This design was run with modified .lib files in place of the original ASAP7 PDK's. Gate delays, capacitances and power were changed (see the excerpt below), so these are not the results of the original ASAP7. The PDK's .lef, .gds and wire RC files are unchanged.

==> src/rtl/wb_router.sv <==
// Routes ALU results to register A/B, discards them, or issues a memory write and waits for ack.
// Latency: register writes land at the transfer edge; memory writes hold until ack or TIMEOUT cycles.
// Backpressure: res_ready drops for the whole memory-write wait, so one write is in flight at a time.
module wb_router #(
    parameter int WIDTH   = 8,
    parameter int ADDR_W  = 8,
    parameter int TIMEOUT = 15
) (
    input  logic              clk,
    input  logic              rst_n,
    input  logic              res_valid,
    output logic              res_ready,
    input  logic [WIDTH-1:0]  res_data,
    input  logic [ADDR_W-1:0] res_addr,
    input  logic [1:0]        dest,
    output logic [WIDTH-1:0]  reg_a,
    output logic [WIDTH-1:0]  reg_b,
    output logic              mem_we,
    output logic [ADDR_W-1:0] mem_addr,
    output logic [WIDTH-1:0]  mem_wdata,
    input  logic              mem_ack,
    output logic              err,
    input  logic              err_clr,
    output logic [7:0]        wr_count
);

    typedef enum logic {IDLE, WAIT_ACK} state_t;

    localparam logic [1:0] DEST_A    = 2'b00;
    localparam logic [1:0] DEST_B    = 2'b01;
    localparam logic [1:0] DEST_MEM  = 2'b11;
    localparam logic [7:0] TO_LAST   = 8'(TIMEOUT - 1);

    state_t     state;
    logic [7:0] tcnt;

    assign res_ready = (state == IDLE);

    always_ff @(posedge clk or negedge rst_n) begin
        if (!rst_n) begin
            state     <= IDLE;
            reg_a     <= '0;
            reg_b     <= '0;
            mem_we    <= 1'b0;
            mem_addr  <= '0;
            mem_wdata <= '0;
            err       <= 1'b0;
            wr_count  <= '0;
            tcnt      <= '0;
        end else begin
            // A timeout below overrides this clear on the same edge.
            if (err_clr)
                err <= 1'b0;
            case (state)
                IDLE: begin
                    if (res_valid) begin
                        case (dest)
                            DEST_A: reg_a <= res_data;
                            DEST_B: reg_b <= res_data;
                            DEST_MEM: begin
                                mem_addr  <= res_addr;
                                mem_wdata <= res_data;
                                mem_we    <= 1'b1;
                                tcnt      <= '0;
                                state     <= WAIT_ACK;
                            end
                            default: ;
                        endcase
                    end
                end
                WAIT_ACK: begin
                    if (mem_ack) begin
                        mem_we   <= 1'b0;
                        wr_count <= wr_count + 8'd1;
                        state    <= IDLE;
                    end else if (tcnt == TO_LAST) begin
                        mem_we <= 1'b0;
                        err    <= 1'b1;
                        state  <= IDLE;
                    end else begin
                        tcnt <= tcnt + 8'd1;
                    end
                end
                default: state <= IDLE;
            endcase
        end
    end

endmodule

==> config.mk <==
export PLATFORM = asap7
export DESIGN_NAME = wb_router
export DESIGN_NICKNAME = d
export VERILOG_FILES = /design/src/rtl/wb_router.sv
export SDC_FILE = /design/constraint.sdc
export NUM_CORES = 1
export LEC_CHECK = 0
export BUFFER_PORTS_ARGS = -buffer_cell BUFx2_ASAP7_75t_R
export CELL_PAD_IN_SITES_DETAIL_PLACEMENT = 2
export CELL_PAD_IN_SITES_GLOBAL_PLACEMENT = 2
export CORE_MARGIN = 1
export CORE_UTILIZATION = 36
export CORNER = TC
export CTS_BUF_LIST = BUFx2_ASAP7_75t_R BUFx4_ASAP7_75t_R BUFx8_ASAP7_75t_R
export DETAILED_ROUTE_END_ITERATION = 16
export PLACE_DENSITY_LB_ADDON = 0.1
export SETUP_SLACK_MARGIN = 40.0
export SLEW_MARGIN = 20
export SYNTH_ARGS = -nofsm -noshare
export SYNTH_HDL_FRONTEND = slang
export SYNTH_SLANG_ARGS = --single-unit
export TC_NLDM_LIB_FILES = /design/modified/asap7sc7p5t_AO_RVT_TT_nldm_211120.lib /design/modified/asap7sc7p5t_INVBUF_RVT_TT_nldm_220122.lib /design/modified/asap7sc7p5t_OA_RVT_TT_nldm_211120.lib /design/modified/asap7sc7p5t_SIMPLE_RVT_TT_nldm_211120.lib /design/modified/asap7sc7p5t_SEQ_RVT_TT_nldm_220123.lib
==> constraint.sdc <==
# times in ps, capacitances in fF
create_clock -name clk -period 175 [get_ports clk]
set_input_delay 0 -clock clk [delete_from_list [all_inputs] [get_ports clk]]
set_output_delay 0 -clock clk [all_outputs]
set_load 2 [all_outputs]
==> asap7_excerpts/config.mk <==
# Excerpt of asap7/config.mk
# The design's config.mk overrides what is set with ?=.
export DONT_USE_CELLS          = *x1p*_ASAP7* *xp*_ASAP7*
export DONT_USE_CELLS          += SDF* ICG*
export IO_PLACER_H             ?= M4
export IO_PLACER_V             ?= M5
export PLACE_DENSITY ?= 0.60
export MIN_ROUTING_LAYER       ?= M2
export MIN_CLK_ROUTING_LAYER   ?= M4
export MAX_ROUTING_LAYER       ?= M7
==> asap7_excerpts/tech.lef <==
# Excerpt of asap7/lef/asap7_tech_1x_201209.lef
LAYER M1
  TYPE ROUTING ;
  DIRECTION VERTICAL ;
  PITCH 0.036 ;
  WIDTH 0.018 ;
END M1
LAYER M2
  TYPE ROUTING ;
  DIRECTION HORIZONTAL ;
  WIDTH 0.018 ;
  PITCH 0.045 0.036 ;
END M2
LAYER M3
  TYPE ROUTING ;
  DIRECTION VERTICAL ;
  PITCH 0.036 ;
  WIDTH 0.018 ;
END M3
LAYER M4
  TYPE ROUTING ;
  DIRECTION HORIZONTAL ;
  PITCH 0.048 ;
  WIDTH 0.024 ;
END M4
LAYER M5
  TYPE ROUTING ;
  DIRECTION VERTICAL ;
  PITCH 0.048 ;
  WIDTH 0.024 ;
END M5
LAYER M6
  TYPE ROUTING ;
  DIRECTION HORIZONTAL ;
  PITCH 0.064 ;
  WIDTH 0.032 ;
END M6
LAYER M7
  TYPE ROUTING ;
  DIRECTION VERTICAL ;
  PITCH 0.064 ;
  WIDTH 0.032 ;
  TYPE ROUTING ;
  DIRECTION VERTICAL ;
END M7
# Excerpt of asap7/lef/asap7sc7p5t_28_R_1x_220121a.lef
SITE asap7sc7p5t
  CLASS CORE ;
  SIZE 0.054 BY 0.270 ;
END asap7sc7p5t
==> asap7_excerpts/setRC.tcl <==
# Excerpt of asap7/setRC.tcl
# Resistance in kohm and capacitance in fF, per um of wire. Final timing uses extracted values instead.
set_layer_rc -layer M2 -resistance 4.62311E-02 -capacitance 1.84542E-01
set_layer_rc -layer M3 -resistance 3.63251E-02 -capacitance 1.53955E-01
set_layer_rc -layer M4 -resistance 2.03083E-02 -capacitance 1.89434E-01
set_layer_rc -layer M5 -resistance 1.93005E-02 -capacitance 1.71593E-01
set_layer_rc -layer M6 -resistance 1.18619E-02 -capacitance 1.76146E-01
set_layer_rc -layer M7 -resistance 1.25311E-02 -capacitance 1.47030E-01
set_wire_rc -signal -resistance 3.23151E-02 -capacitance 1.73323E-01
set_wire_rc -clock -resistance 5.13971E-02 -capacitance 1.44549E-01
==> asap7_excerpts/modified/cells.lib <==
/* Modified .lib (not the original ASAP7 values) */
/* Excerpt of the modified library that the flow read. Cells: for some kinds of gate, the type with
   the most instances after synthesis (run 1). Some cells of the worst setup path after layout (run
   1) are included. Delay tables are given for some arcs of that path, cut to the rows and columns
   near its slews and loads. Where several tables fit an arc's edges, the slowest sets its delay;
   tables that set no delay on this path are left out. Further tables are examples, with their first
   few index points only. Units and nominal conditions, the same in each file, are given once.
   Everything else is left out. */
/* /design/modified/asap7sc7p5t_AO_RVT_TT_nldm_211120.lib (modified) */
library (asap7sc7p5t_AO_RVT_TT_nldm_211120) {
  delay_model : table_lookup;
  capacitive_load_unit (1,ff);
  leakage_power_unit : "1pW";
  time_unit : "1ps";
  voltage_unit : "1V";
  nom_voltage : 0.7;
  lu_table_template (delay_template_7x7_x1) {
    variable_1 : input_net_transition;
    variable_2 : total_output_net_capacitance;
  }
  power_lut_template (power_template_7x7_x1) {
    variable_1 : input_transition_time;
    variable_2 : total_output_net_capacitance;
  }
  cell (AO21x1_ASAP7_75t_R) {
    area : 0.08748;
    leakage_power () {
      value : 220.826;
    }
    pin (Y) {
      direction : output;
      function : "(A1 * A2) + (B)";
      max_capacitance : 46.08;
      timing () {
        related_pin : "A1";
        timing_sense : positive_unate;
        timing_type : combinational;
        cell_rise (delay_template_7x7_x1) {
          index_1 ("5, 10, 20");
          index_2 ("0.72, 1.44, 2.88");
          values ( \
            "10.602, 12.6828, 16.464", \
            "11.3064, 13.3863, 17.164", \
            "12.6004, 14.6825, 18.4679" \
          );
        }
      }
      internal_power () {
        related_pin : "B";
        when : "(!A1 * !A2)";
        rise_power (power_template_7x7_x1) {
          index_1 ("5, 10, 20");
          index_2 ("0.72, 1.44");
          values ( \
            "0.0889434, 0.0925109", \
            "0.0852826, 0.0886486", \
            "0.0816957, 0.0845325" \
          );
        }
      }
    }
    pin (A1) {
      direction : input;
      capacitance : 0.533784;
      rise_capacitance : 0.533784;
      fall_capacitance : 0.52558;
    }
    pin (A2) {
      direction : input;
      capacitance : 0.547219;
      rise_capacitance : 0.547219;
      fall_capacitance : 0.546826;
    }
    pin (B) {
      direction : input;
      capacitance : 0.547908;
      rise_capacitance : 0.54193;
      fall_capacitance : 0.547908;
    }
  }
}
/* /design/modified/asap7sc7p5t_INVBUF_RVT_TT_nldm_220122.lib (modified) */
library (asap7sc7p5t_INVBUF_RVT_TT_nldm_211120) {
  lu_table_template (delay_template_7x7_x1) {
    variable_1 : input_net_transition;
    variable_2 : total_output_net_capacitance;
  }
  power_lut_template (power_template_7x7_x1) {
    variable_1 : input_transition_time;
    variable_2 : total_output_net_capacitance;
  }
  cell (BUFx2_ASAP7_75t_R) {
    area : 0.0729;
    leakage_power () {
      value : 175.99;
    }
    pin (Y) {
      direction : output;
      function : "A";
      max_capacitance : 92.16;
      timing () {
        related_pin : "A";
        timing_sense : positive_unate;
        timing_type : combinational;
        cell_rise (delay_template_7x7_x1) {
          index_1 ("5, 10");
          index_2 ("1.44, 2.88, 5.76");
          values ( \
            "10.4549, 12.5018, 16.1903", \
            "11.5523, 13.5562, 17.3123" \
          );
        }
      }
    }
    pin (A) {
      direction : input;
      capacitance : 0.438109;
      rise_capacitance : 0.438109;
      fall_capacitance : 0.438069;
    }
  }
  cell (INVx1_ASAP7_75t_R) {
    area : 0.04374;
    leakage_power () {
      value : 56.2747;
    }
    pin (Y) {
      direction : output;
      function : "!A";
      max_capacitance : 46.08;
      timing () {
        related_pin : "A";
        timing_sense : negative_unate;
        timing_type : combinational;
        cell_rise (delay_template_7x7_x1) {
          index_1 ("5, 10, 20");
          index_2 ("0.72, 1.44");
          values ( \
            "5.87108, 8.36506", \
            "7.39446, 9.87351", \
            "9.85422, 12.9783" \
          );
        }
      }
      internal_power () {
        related_pin : "A";
        rise_power (power_template_7x7_x1) {
          index_1 ("5, 10, 20");
          index_2 ("0.72, 1.44, 2.88");
          values ( \
            "0.0705141, 0.0723591, 0.0736055", \
            "0.0674175, 0.069158, 0.0696911", \
            "0.0663317, 0.067432, 0.0696191" \
          );
        }
      }
    }
    pin (A) {
      direction : input;
      capacitance : 0.502142;
      rise_capacitance : 0.502142;
      fall_capacitance : 0.501914;
    }
  }
}
/* /design/modified/asap7sc7p5t_OA_RVT_TT_nldm_211120.lib (modified) */
library (asap7sc7p5t_OA_RVT_TT_nldm_211120) {
  lu_table_template (delay_template_7x7_x1) {
    variable_1 : input_net_transition;
    variable_2 : total_output_net_capacitance;
  }
  cell (OAI21x1_ASAP7_75t_R) {
    area : 0.11664;
    leakage_power () {
      value : 211.528;
    }
    pin (Y) {
      direction : output;
      function : "(!A1 * !A2) + (!B)";
      max_capacitance : 46.08;
      timing () {
        related_pin : "A1";
        timing_sense : negative_unate;
        timing_type : combinational;
        cell_rise (delay_template_7x7_x1) {
          index_1 ("5, 10");
          index_2 ("0.72, 1.44, 2.88");
          values ( \
            "5.57906, 7.11796, 10.1721", \
            "6.39824, 7.95258, 11.026" \
          );
        }
      }
    }
    pin (A1) {
      direction : input;
      capacitance : 0.88992;
      rise_capacitance : 0.88992;
      fall_capacitance : 0.87764;
    }
    pin (A2) {
      direction : input;
      capacitance : 0.761998;
      rise_capacitance : 0.761998;
      fall_capacitance : 0.761938;
    }
    pin (B) {
      direction : input;
      capacitance : 1.00055;
      rise_capacitance : 0.99884;
      fall_capacitance : 1.00055;
    }
  }
}
/* /design/modified/asap7sc7p5t_SIMPLE_RVT_TT_nldm_211120.lib (modified) */
library (asap7sc7p5t_SIMPLE_RVT_TT_nldm_211120) {
  lu_table_template (delay_template_7x7_x1) {
    variable_1 : input_net_transition;
    variable_2 : total_output_net_capacitance;
  }
  cell (AND2x2_ASAP7_75t_R) {
    area : 0.08748;
    leakage_power () {
      value : 253.138;
    }
    pin (Y) {
      direction : output;
      function : "(A * B)";
      max_capacitance : 92.16;
      timing () {
        related_pin : "B";
        timing_sense : positive_unate;
        timing_type : combinational;
        cell_rise (delay_template_7x7_x1) {
          index_1 ("5, 10");
          index_2 ("1.44, 2.88");
          values ( \
            "18.0303, 21.3897", \
            "19.5691, 22.9221" \
          );
        }
      }
    }
    pin (A) {
      direction : input;
      capacitance : 0.43016;
      rise_capacitance : 0.43016;
      fall_capacitance : 0.418392;
    }
    pin (B) {
      direction : input;
      capacitance : 0.468427;
      rise_capacitance : 0.468162;
      fall_capacitance : 0.468427;
    }
  }
  cell (NAND2x1_ASAP7_75t_R) {
    area : 0.08748;
    leakage_power () {
      value : 149.626;
    }
    pin (Y) {
      direction : output;
      function : "(!A) + (!B)";
      max_capacitance : 46.08;
      timing () {
        related_pin : "A";
        timing_sense : negative_unate;
        timing_type : combinational;
        cell_rise (delay_template_7x7_x1) {
          index_1 ("5, 10");
          index_2 ("0.72, 1.44, 2.88");
          values ( \
            "8.50922, 10.9399, 15.6807", \
            "9.91585, 12.4263, 17.1513" \
          );
        }
      }
    }
    pin (A) {
      direction : input;
      capacitance : 0.673324;
      rise_capacitance : 0.673324;
      fall_capacitance : 0.6487;
    }
    pin (B) {
      direction : input;
      capacitance : 0.673425;
      rise_capacitance : 0.672413;
      fall_capacitance : 0.673425;
    }
  }
  cell (NOR2x1_ASAP7_75t_R) {
    area : 0.08748;
    leakage_power () {
      value : 77.139;
    }
    pin (Y) {
      direction : output;
      function : "(!A * !B)";
      max_capacitance : 46.08;
      timing () {
        related_pin : "A";
        timing_sense : negative_unate;
        timing_type : combinational;
        cell_rise (delay_template_7x7_x1) {
          index_1 ("5, 10");
          index_2 ("0.72, 1.44, 2.88");
          values ( \
            "6.45732, 8.40936, 12.2549", \
            "7.50346, 9.4709, 13.3364" \
          );
        }
      }
    }
    pin (A) {
      direction : input;
      capacitance : 0.761034;
      rise_capacitance : 0.732445;
      fall_capacitance : 0.761034;
    }
    pin (B) {
      direction : input;
      capacitance : 0.773057;
      rise_capacitance : 0.773057;
      fall_capacitance : 0.77118;
    }
  }
  cell (OR3x1_ASAP7_75t_R) {
    area : 0.08748;
    leakage_power () {
      value : 162.998;
    }
    pin (Y) {
      direction : output;
      function : "(A) + (B) + (C)";
      max_capacitance : 46.08;
      timing () {
        related_pin : "C";
        timing_sense : positive_unate;
        timing_type : combinational;
        cell_fall (delay_template_7x7_x1) {
          index_1 ("10, 20");
          index_2 ("1.44, 2.88");
          values ( \
            "21.5627, 25.4899", \
            "22.9378, 26.8487" \
          );
        }
      }
    }
    pin (A) {
      direction : input;
      capacitance : 0.455462;
      rise_capacitance : 0.455462;
      fall_capacitance : 0.453847;
    }
    pin (B) {
      direction : input;
      capacitance : 0.425858;
      rise_capacitance : 0.417142;
      fall_capacitance : 0.425858;
    }
    pin (C) {
      direction : input;
      capacitance : 0.426078;
      rise_capacitance : 0.416549;
      fall_capacitance : 0.426078;
    }
  }
  cell (TIEHIx1_ASAP7_75t_R) {
    area : 0.04374;
    leakage_power () {
      value : 1.21003;
    }
    pin (H) {
      direction : output;
      function : "1";
    }
  }
  cell (XNOR2x2_ASAP7_75t_R) {
    area : 0.16038;
    leakage_power () {
      value : 364.267;
    }
    pin (Y) {
      direction : output;
      function : "(A * B) + (!A * !B)";
      max_capacitance : 92.16;
      timing () {
        related_pin : "B";
        timing_sense : negative_unate;
        timing_type : combinational;
        when : "!A";
        cell_rise (delay_template_7x7_x1) {
          index_1 ("5, 10, 20, 40");
          index_2 ("1.44, 2.88");
          values ( \
            "27.0729, 30.2433", \
            "28.5479, 31.6971", \
            "31.4133, 34.5863", \
            "36.1622, 39.3324" \
          );
        }
      }
    }
    pin (A) {
      direction : input;
      capacitance : 0.943475;
      rise_capacitance : 0.939341;
      fall_capacitance : 0.943475;
    }
    pin (B) {
      direction : input;
      capacitance : 0.912138;
      rise_capacitance : 0.912138;
      fall_capacitance : 0.810697;
    }
  }
}
/* /design/modified/asap7sc7p5t_SEQ_RVT_TT_nldm_220123.lib (modified) */
library (asap7sc7p5t_SEQ_RVT_TT_nldm_220123) {
  lu_table_template (delay_template_7x7) {
    variable_1 : input_net_transition;
    variable_2 : total_output_net_capacitance;
  }
  power_lut_template (passive_power_template_7x1) {
    variable_1 : input_transition_time;
  }
  cell (DFFASRHQNx1_ASAP7_75t_R) {
    area : 0.37908;
    leakage_power () {
      value : 346.266;
    }
    pin (QN) {
      direction : output;
      function : "IQN";
      max_capacitance : 46.08;
      timing () {
        related_pin : "CLK";
        timing_sense : non_unate;
        timing_type : rising_edge;
        cell_fall (delay_template_7x7) {
          index_1 ("10, 20, 40, 80");
          index_2 ("0.72, 1.44, 2.88");
          values ( \
            "39.9806, 44.2948, 51.0196", \
            "42.465, 46.7805, 53.5066", \
            "46.652, 50.9726, 57.7007", \
            "52.7192, 57.0541, 63.7841" \
          );
        }
      }
    }
    pin (CLK) {
      direction : input;
      capacitance : 0.347174;
      rise_capacitance : 0.347174;
      fall_capacitance : 0.345822;
      internal_power () {
        when : "(!D * !RESETN * !SETN * !QN)";
        rise_power (passive_power_template_7x1) {
          index_1 ("5, 10, 20");
          values ( \
            "0.18424, 0.182235, 0.178867" \
          );
        }
      }
    }
    pin (D) {
      direction : input;
      capacitance : 0.421259;
      rise_capacitance : 0.421259;
      fall_capacitance : 0.419066;
    }
    pin (RESETN) {
      direction : input;
      capacitance : 0.554842;
      rise_capacitance : 0.554842;
      fall_capacitance : 0.552993;
    }
    pin (SETN) {
      direction : input;
      capacitance : 0.809588;
      rise_capacitance : 0.80793;
      fall_capacitance : 0.809588;
    }
    ff (IQN,IQNN) {
      clear : "!SETN";
      clocked_on : "CLK";
      next_state : "!D";
      preset : "!RESETN";
    }
  }
}
Results with the modified .lib:
# Yosys cells after proc, flatten, opt, wreduce, memory -nomap -nowiden
# Cells that the tools add are included.
# totals
regBits	51
in_bits	23
output_inout_bits	43
word_cells	46
# op_classes
add_sub_neg	2
eq_ne	8
mux	19
bitwise	1
n_reduce_logical	7
# op_table
cell	n
two-way mux 8 bit	4
adder 8 x 1 -> 8 bit, second input constant	2
case mux 8 bit (2 select lines)	1
two-way mux 1 bit	12
AND reduction 3 bit	4
equality test 8 x 4 -> 1 bit, second input constant	1
!= test 2 bit, second input constant	3
case mux 1 bit (2 select lines)	2
AND reduction 4 bit	1
!= test 3 x 2 -> 1 bit, second input constant	1
equality test 2 x 1 -> 1 bit, second input constant	1
equality test 2 bit, second input constant	1
zero test 2 bit	1
!= test 2 x 1 -> 1 bit, second input constant	1
AND reduction 2 bit	1
inverter 1 bit	1

# Depth between registers and ports, before layout
# Gate-level depths: netlist (run 1).
# logic_depth
word_depth	4
ltp_mapped	7
ltp_nobuf	5

# Least setup slack after synthesis (run 1)
# OpenSTA, ideal clock, no wires.
# synth_timing
kind	reg-to-reg
start	register state
end	register wr_count[7]
setup_ps	17.3
arrival_ps	154.1
required_time_ps	157.7
setup_slack_ps	3.6
stages_incl_launch_ff	6
n_path_buf	1
period_less_slack_ps	171.4
cell_sequence	DFFASRHQNx1 BUFx4f OR5x1 OR4x1 OR2x2 XNOR2x1
# synth_via
elab_chain_len	1
# synth_rtl
item	line_no	text
from (decl)	34	state_t state;
from (signal assigned)	41	state <= IDLE;
from (signal assigned)	65	state <= WAIT_ACK;
from (signal assigned)	75	state <= IDLE;
AND reduction 2 bit (no source line)	-	
to (signal assigned)	74	wr_count <= wr_count + 8'd1;
to (decl)	24	output logic [7:0] wr_count
# No other way between the ends.
# A chain may end at the register's enable or synchronous reset.

# Worst setup path after layout (run 1)
# layout_timing
start	register tcnt[4]
end	register tcnt[6]
# layout_via
elab_chain_len	4
elab_cells_between_ends	7
cone_classes	1 x add/sub; 2 x eq/ne; 3 x mux; 1 x reduce/logical
# layout_rtl
item	line_no	text
from (decl)	35	logic [7:0] tcnt;
from (signal assigned)	81	tcnt <= tcnt + 8'd1;
adder 8 x 1 -> 8 bit	81	
two-way mux 8 bit	76	end else if (tcnt == TO_LAST) begin
two-way mux 8 bit	72	if (mem_ack) begin
case mux 8 bit (2 select lines)	54	case (state)
# Several ways; a longest one is shown, not always the timed one. The select of a mux whose other input is x is not followed.

# The excerpt's cells in the synthesized netlist (run 1)
# synth_cells_by_type
lib_cell	n	area_um2
INVx1	53	2.318
DFFASRHQNx1	51	19.333
AO21x1	34	2.974
AND2x2	20	1.750
NOR2x1	17	1.487
BUFx2	8	0.583
OR3x1	7	0.612
XNOR2x2	6	0.962
OAI21x1	5	0.583
NAND2x1	4	0.350
TIEHIx1	1	0.044
types not in the excerpt (10)	24	2.639
all cells	230	33.636

# Worst setup path after layout (run 1), arc by arc
# With extracted wires. A load is pins plus wire; the timer also models wire resistance, so a delay can differ from the table's value at that load.
# layout_launch
kind	reg-to-reg
launch_clk_at_ps	31.8
# layout_arcs
lib_cell	arc	edges	wire_delay_in_ps	input_slew_ps	load_fF	cell_delay_ps	out_arrival_ps
DFFASRHQNx1	CLK->QN	rise->fall	0.0	22.9	1.71	48.5	80.3
OR5x1	E->Y	fall->fall	0.2	22.3	1.64	35.8	116.3
OR3x1	C->Y	fall->fall	0.3	15.5	1.64	22.8	139.4
XNOR2x2	B->Y	fall->rise	0.2	12.3	0.96	28.1	167.7
AND2x2	B->Y	rise->rise	0.2	10.0	0.78	18.0	185.9
# layout_capture
arrival_ps	185.9
required_time_ps	196.7
setup_slack_ps	10.7

Results with the modified .lib:
==> results.cfg, run 1 <==
[global_route]
grt_max_degree = 32
grt_pass1_vias = 2907
grt_use_total_pct = 8.793
overflow = 0
grt_pass1_wl_um = 1489

[timing]
maxSlewViolCount = 0
hold_ws_ps = 3.265
fin_setup_tns_ps = 0
grt_setup_unrepaired = true
hold_viol = 0
fin_skew_ps = 3.485
max_freq_mhz = 6088
fin_crit_ps = 164.3
setup_viol = 0
tightestPinTransition_ps = 76.50
finalCritPeriodShare_pct = 93.87
maxSlewHeadroom_pct = 76.09

[cts]
cts.sinks = 51
cts_tree = done
cts_buffers = 5
clk_latency_ps = 33
path_clk_slew_ps = 23
cts_buffer_depth = 2
htree_levels = 2
cts_root_buf = BUFx2

[route]
drt-wirelength-per-cell_um = 2.186
ant_nets = 0
route.detailed.drc = 0
drt_iter0_drc = 61
firstDrtPassIters = 3
drt-total-wl_um = 1091
drt-vias-per-instance = 5.733
vias = 2861

[final_layout]
drive_gt1_share_pct = 45.45
fillers = 648
diodes = 0
syn2layout_area_growth_pct = 52.10
final_common_cell = BUFx2
nets = 452
stdcell_count = 499
final_cell_mix = BUFx2 (120), INVx1 (51), DFFASRHQNx1 (51), TIEHIx1 (51), AO21x1 (34)

[placement]
dp_cells = 419
io_buffer_count = 65
hpwlAfterDp_um = 566.1
finalWeightedCongestion = 0.5032

[worst_hold_path]
holdCritStartpoint = mem_ack
hold_class = in -> reg

[critical_path]
worstSetupStartpoint = tcnt[4]
cpPeakStageDelay_ps = 49
reg2reg_from = tcnt[4]
crit_path_end_kind = flop
worst_path_max_delay_cell = DFFASRHQNx1
crit_chain = OR5x1, OR3x1, XNOR2x2, AND2x2
cp_data_arrival_time_ps = 186
worstPathRequired_ps = 197
critPathMaxFanout = 2
crit_path_start_kind = flop
path_class = reg -> reg

[synth]
syn_inst = 230
ys_seq_area_share_pct = 57.48
syn_area_per_cell_um2 = 0.1462
yosysUniqueCellTypes = 21
yosysWarnings = 1
syn-cell-area_um2 = 33.64
ys_ff_latch = 51

[run]
maxCapViolations = 0

[floorplan]
fp.dieH_um = 11.67
die_w_um = 11.67
die_area_um2 = 136.1
io_pins = 66
coreArea_um2 = 90.83
fp-row-count = 35
start_util_pct = 37.03

[status]
status = complete, no violations

[power]
powerDensity_mw_per_mm2 = 14400
cellLeakagePower_nw = 55.02
peakVddDrop_uv = 3577
## layer usage
layer	wire (um)	vias up	track usage (%)	part of all wire, %
M6	0	0	0	0
M5	38	0	2.816	3.5
M1	-	1048	-	-
M2	384	1621	16.42	35
M4	82	40	3.340	7.5
M3	586	152	20.00	54
M7	0	-	0	0
## Yosys cell counts, drive strengths merged
cell type	n	area share, %
AO21	34	8.8
DFFASRHQN	51	57
AND2	20	5.2
BUF	9	2.1
NAND2	4	1.0
OR2	3	0.78
OR5	2	0.69
XNOR2	8	3.9
OR4	5	1.5
OR3	7	1.8
AND3	4	1.0
OAI21	5	1.7
OA211	1	0.35
NOR2	17	4.4
TIEHI	1	0.13
AND4	3	0.91
INV	53	6.9
OA21	1	0.30
AOI22	2	0.87
## path summary, 6_finish.rpt
path / endpoint / slack (ps) / cells past startpoint
min in group asynchronous: wr_count[5] / 6 / 5
max in group asynchronous: reg_b[4] / 141 / 5
worst max register to register: tcnt[6] / 11 / 4
worst max-delay path: tcnt[6] / 11 / 4
worst min register to register: err / 38 / 1
worst min-delay path: wr_count[0] / 3 / 4
## registers in the layout (all words and copies together), names as in the netlist
name	flops
mem_addr	8
mem_wdata	8
reg_a	8
reg_b	8
tcnt	8
wr_count	8
err	1
mem_we	1
state	1
## metrics by stage
stage / setup slack, ps / power, mW / cell area, um^2 / util, %
detailed placement: 8.292 / 0.5871 / 43.65 / 48.06
finish: 10.73 / 0.7367 / 51.16 / 56.32
CTS: 16.97 / 0.7201 / 49.97 / 55.01
floorplan: 5.249 / 0.4904 / 36.80 / -
global route: 9.150 / 0.7743 / 51.16 / 56.32
global placement: 11.15 / 0.5793 / 43.65 / 48.06
## worst max-delay path: cells and delay by family, from the launching register on
family	cells	cell delay, ps
AND/OR/NAND/NOR	3	77
flip-flops	1	49
XOR/XNOR	1	28
## cell families (layout without fill, tap and decap cells)
logic type	Yosys count	count (layout)	synth area share [%]
simple gates	65	65	17.43
buf+inv	62	211	8.973
flops	51	51	57.48
compound gates	43	43	12.09
xor+xnor	8	8	3.901
other cells	1	51	0.1300
## area by class of cell
class                      count  area, um^2  area share, %
clock buffer                   6      0.5395          1.054
sequential                    51       19.33          37.79
tie                           51       2.231          4.360
multi-input combinational    116       12.32          24.08
clock inverter                 1     0.05832         0.1140
tap                           70       2.041          3.990
timing repair buffer         151       12.29          24.02
inverter                      53       2.347          4.588
## where the power goes
group | leakage, nW | switching (mW) | internal [mW]
logic | 44.0 | 0.175 | 0.131
clock network | 0.804 | 0.0903 | 0.0282
registers | 10.3 | 0.0460 | 0.266
## what timing repair did
action                                  in CTS  in global routing
hold buffers                                48                  2
hold endpoints to repair                    85                  2
pin swaps                                   32                 16
setup buffers                               15                  6
resized for setup                           17                 10
gates cloned                                 1                  1
endpoints found under the setup margin      47                 49
Note: power is estimated with default switching activity, not from simulation.
==> run 2: changes to the inputs <==
- SETUP_SLACK_MARGIN: 40.0 -> not set
Results with the modified .lib:
==> run 2 against run 1 <==
The flow now finishes with violations (hold timing). Cell area fell by 7.1%. Flip-flop and latch count is the same. Clock-buffer cell count increased by 1. Routed wire length is 26% lower. Critical endpoint is now tcnt[4]. Largest power group unchanged.
==> results.cfg, run 2 (same netlist as run 1, synthesis figures left out) <==
[status]
status = complete, but fails checks
violations = hold timing

[power]
powerDensity_mw_per_mm2 = 15080
peakVddDrop_uv = 3843
cellLeakagePower_nw = 43.70

[final_layout]
diodes = 0
drive_gt1_share_pct = 41.18
nets = 430
final_common_cell = BUFx2
final_cell_area_um2 = 47.55
syn2layout_area_growth_pct = 41.35
final_cell_mix = BUFx2 (124), INVx1 (53), DFFASRHQNx1 (51), TIEHIx1 (51), AO21x1 (34)
stdcell_count = 478

[timing]
fin_skew_ps = 3.736
hold_ws_ps = -5.648
finalCritPeriodShare_pct = 96.57
fin_setup_tns_ps = 0
grt_setup_unrepaired = false
worst_slack_ps = 5.995
setup_viol = 0
maxSlewHeadroom_pct = 57.52
max_freq_mhz = 5917
maxSlewViolCount = 0
fin_crit_ps = 169.0
tightestPinTransition_ps = 135.9
hold_viol = 8

[placement]
finalWeightedCongestion = 0.5105
dp_cells = 417
io_buffer_count = 65
post-place-ws_ps = 8.292
placed_cell_area_um2 = 42.98
hpwlAfterDp_um = 546.8

[critical_path]
path_class = reg -> reg
crit_path_start_kind = flop
cp_data_arrival_time_ps = 189
critPathMaxFanout = 6
crit_path_end_kind = flop
worstPathRequired_ps = 195

[route]
vias = 2582
route.detailed.drc = 0
drt_iter0_drc = 35
drt-wirelength-per-cell_um = 1.690
ant_nets = 0
drt-total-wl_um = 808
firstDrtPassIters = 3
drt-vias-per-instance = 5.402

[floorplan]
start_util_pct = 37.03
die_area_um2 = 136.1
io_pins = 66
die_w_um = 11.67
fp.dieH_um = 11.67
fp-row-count = 35
coreArea_um2 = 90.83

[cts]
htree_levels = 2
postCtsSetupBuffers = 0
clk_latency_ps = 31
path_clk_slew_ps = 22
cts.sinks = 51
cts_buffers = 5
cts_tree = done
cts_buffer_depth = 2
cts_root_buf = BUFx2

[worst_hold_path]
hold_class = in -> async

[global_route]
grt_pass1_vias = 2669
grt_max_degree = 52
overflow = 0
grt_use_total_pct = 7.458
grt_pass1_wl_um = 1284

[run]
maxCapViolations = 0
run 2: routing by layer:
layer | GRT usage (%) | vias up | wire length (um)
M4 | 2.779 | 35 | 65
M2 | 15.32 | 1417 | 308
M1 | - | 1004 | -
M6 | 0 | 0 | 0
M7 | 0 | - | 0
M5 | 2.326 | 0 | 35
M3 | 15.91 | 126 | 398
run 2: final timing paths:
path                          endpoint         from  depth (start not counted)  slack, ps
max in group asynchronous  wr_count[1]        rst_n                          3        138
min in group clk           mem_addr[1]  res_addr[1]                          4          2
min reg2reg                    tcnt[5]      tcnt[5]                          1         40
max reg2reg                    tcnt[4]        state                          5          6
max                            tcnt[4]        state                          5          6
min                                err        rst_n                          3         -6
run 2: stage by stage:
step	util [%]	power, mW
after floorplan	-	0.4875
after global placement	47.32	0.5772
after detailed placement	47.32	0.5825
after CTS	51.94	0.7206
after global routing	52.34	0.7553
final	52.34	0.7172
run 2: final cells by class:
| cell class | count | area, um^2 |
|---|---|---|
| fill | 665 | 43.29 |
| sequential | 51 | 19.33 |
| multi-input combinational | 116 | 11.24 |
| timing repair buffer | 129 | 9.681 |
| inverter | 53 | 2.318 |
| tie | 51 | 2.231 |
| tap | 70 | 2.041 |
| clock buffer | 7 | 0.6124 |
| clock inverter | 1 | 0.08748 |
run 2: critical path, cell delays in order (launching register included):
cell and delay, ps:
DFFASRHQNx1 55, OR2x2 22, OR3x1 24, OR3x1 25
XNOR2x1 13, AND2x2 19
run 2: power breakdown:
part | internal [mW] | total (mW) | switching, mW
clock | 0.0320 | 0.122 | 0.0897
combinational | 0.125 | 0.286 | 0.161
sequential | 0.266 | 0.309 | 0.0434
run 2: what timing repair did:
item | 4_1_cts | 5_1_grt
endpoints found under the hold margin | 88 | 5
hold buffers | 48 | 5
gates resized for setup | 0 | 0
endpoints found under the setup margin | 0 | 0
==> run 3: changes to the inputs <==
- BUFFER_PORTS_ARGS: -buffer_cell BUFx2_ASAP7_75t_R -> not set
- CORE_UTILIZATION: 36 -> 42
- DONT_BUFFER_PORTS: not set -> 1
- clock period: 175 -> 180 ps (I/O delays scaled with it)
Results with the modified .lib:
==> run 3 against run 2 <==
The flow now finishes without violations. Cell area down 7.6%. Critical path depth up 1. Cell count down 11%. Clock-buffer cell count down 1. Die area down 12%. Clock power down 9.8%. Non-clock buffer count down 45. Register-to-register slack better by 3 ps. Sequential power down 2%. Setup slack better by 2.8 ps. Combinational power down 13%. Fmax down 1.3%. Critical path type unchanged. Largest cell class unchanged. Highest routed layer unchanged.
==> results.cfg, run 3 (same netlist as run 1, synthesis figures left out) <==
[worst_hold_path]
holdCritStartpoint = res_data[7]
holdPathStages = 4
hold_class = in -> reg
hold_end = mem_wdata[7]

[placement]
placed_cell_area_um2 = 38.24
post-place-ws_ps = 18.19
io_buffer_count = 0
hpwlAfterDp_um = 504.8
finalWeightedCongestion = 0.5199
dp_cells = 348

[power]
peakVddDrop_uv = 3753
powerDensity_mw_per_mm2 = 15050
cellLeakagePower_nw = 40.13
p_total_mw = 0.6612

[final_layout]
final_common_cell = BUFx2
final_cell_mix = BUFx2 (76), INVx1 (53), DFFASRHQNx1 (51), TIEHIx1 (51), AO21x1 (34)
fillers = 564
diodes = 0
fin_util_pct = 57.08
drive_gt1_share_pct = 33.70
nets = 385
stdcell_count = 426
syn2layout_area_growth_pct = 30.65
final_cell_area_um2 = 43.94

[timing]
fin_skew_ps = 3.734
worst_slack_ps = 8.818
fin_crit_ps = 171.2
finalCritPeriodShare_pct = 95.10
tightestPinTransition_ps = 113.9
fin_setup_tns_ps = 0
hold_ws_ps = 1.314
maxSlewViolCount = 0
max_freq_mhz = 5842
setup_viol = 0
grt_setup_unrepaired = false
hold_viol = 0
maxSlewHeadroom_pct = 64.40

[floorplan]
io_pins = 66
fp-row-count = 32
coreArea_um2 = 76.98
die_w_um = 10.95
die_area_um2 = 119.9
fp.dieH_um = 10.95
start_util_pct = 43.69

[critical_path]
crit_path_start_kind = flop
reg2reg_to = tcnt[4]
worstPathRequired_ps = 201
crit_path_end_kind = flop
reg2reg_slack_ps = 9
r2r_cells = 6
path_class = reg -> reg
critPathMaxFanout = 5
cp_data_arrival_time_ps = 192
reg2reg_from = state

[route]
drt-vias-per-instance = 6.000
wl_m3_um = 570
m4WireLength_um = 76
m2_length_um = 301
route.detailed.drc = 0
drt_iter0_drc = 87
drt-total-wl_um = 988
drt-wirelength-per-cell_um = 2.319
vias = 2556
firstDrtPassIters = 3
ant_nets = 0

[global_route]
grt_pass1_wl_um = 1512
grt_pass1_vias = 2639
grt_use_total_pct = 10.24
grt_max_degree = 52
overflow = 0

[cts]
cts.sinks = 51
cts_tree = done
clk_latency_ps = 31
cts_buffer_depth = 2
cts_buffers = 5
cts_root_buf = BUFx2
htree_levels = 2
cts-resized-gates = 0
path_clk_slew_ps = 26

[status]
status = complete, no violations

[run]
maxCapViolations = 0
run 3: what timing repair did:
item | 4_1_cts | 5_1_grt
hold buffers | 70 | 0
endpoints found under the hold margin | 90 | 0
setup endpoints to repair | 0 | 1
setup buffers | 0 | 1
run 3: power breakdown:
part / internal, mW / switching (mW) / leakage [nW] / total (mW)
clock network: 0.0207 / 0.0892 / 0.612 / 0.110
registers: 0.258 / 0.0451 / 10.3 / 0.303
logic: 0.0948 / 0.153 / 29.3 / 0.248
run 3: area by class of cell:
cell class / count / area, um^2 / area share, %
Tie cell: 51 / 2.231 / 5.076
Timing Repair Buffer: 84 / 6.444 / 14.66
Sequential cell: 51 / 19.33 / 43.99
Multi-Input combinational cell: 116 / 11.24 / 25.58
Clock buffer: 6 / 0.4374 / 0.9954
Inverter: 53 / 2.318 / 5.275
Tap cell: 64 / 1.866 / 4.247
Clock inverter: 1 / 0.07290 / 0.1659
run 3: worst max path at each step:
stage                      from     endpoint  slack (ps)  cells after the start
final                     state      tcnt[4]           9                      6
after global routing      state      tcnt[4]           5                      6
after CTS                 state  mem_addr[5]          12                      6
after detailed placement  state      tcnt[4]          18                      5
after global placement    state      tcnt[4]          19                      5
after floorplan           state  wr_count[7]           9                      5
run 3: metal layers:
metal	vias to the layer above	part of all wire, %	global-route usage, %
M4	35	7.7	3.357
M3	150	58	25.23
M7	-	0	0
M6	0	0	0
M2	1457	30	17.78
M5	0	3.9	2.692
M1	914	-	-
run 3: worst max-delay path, stage by stage, from the launching register on:
cell	delay, ps
DFFASRHQNx1	47
BUFx3	14
OR2x2	19
OR3x1	25
OR3x1	25
XNOR2x1	12
AND2x2	19
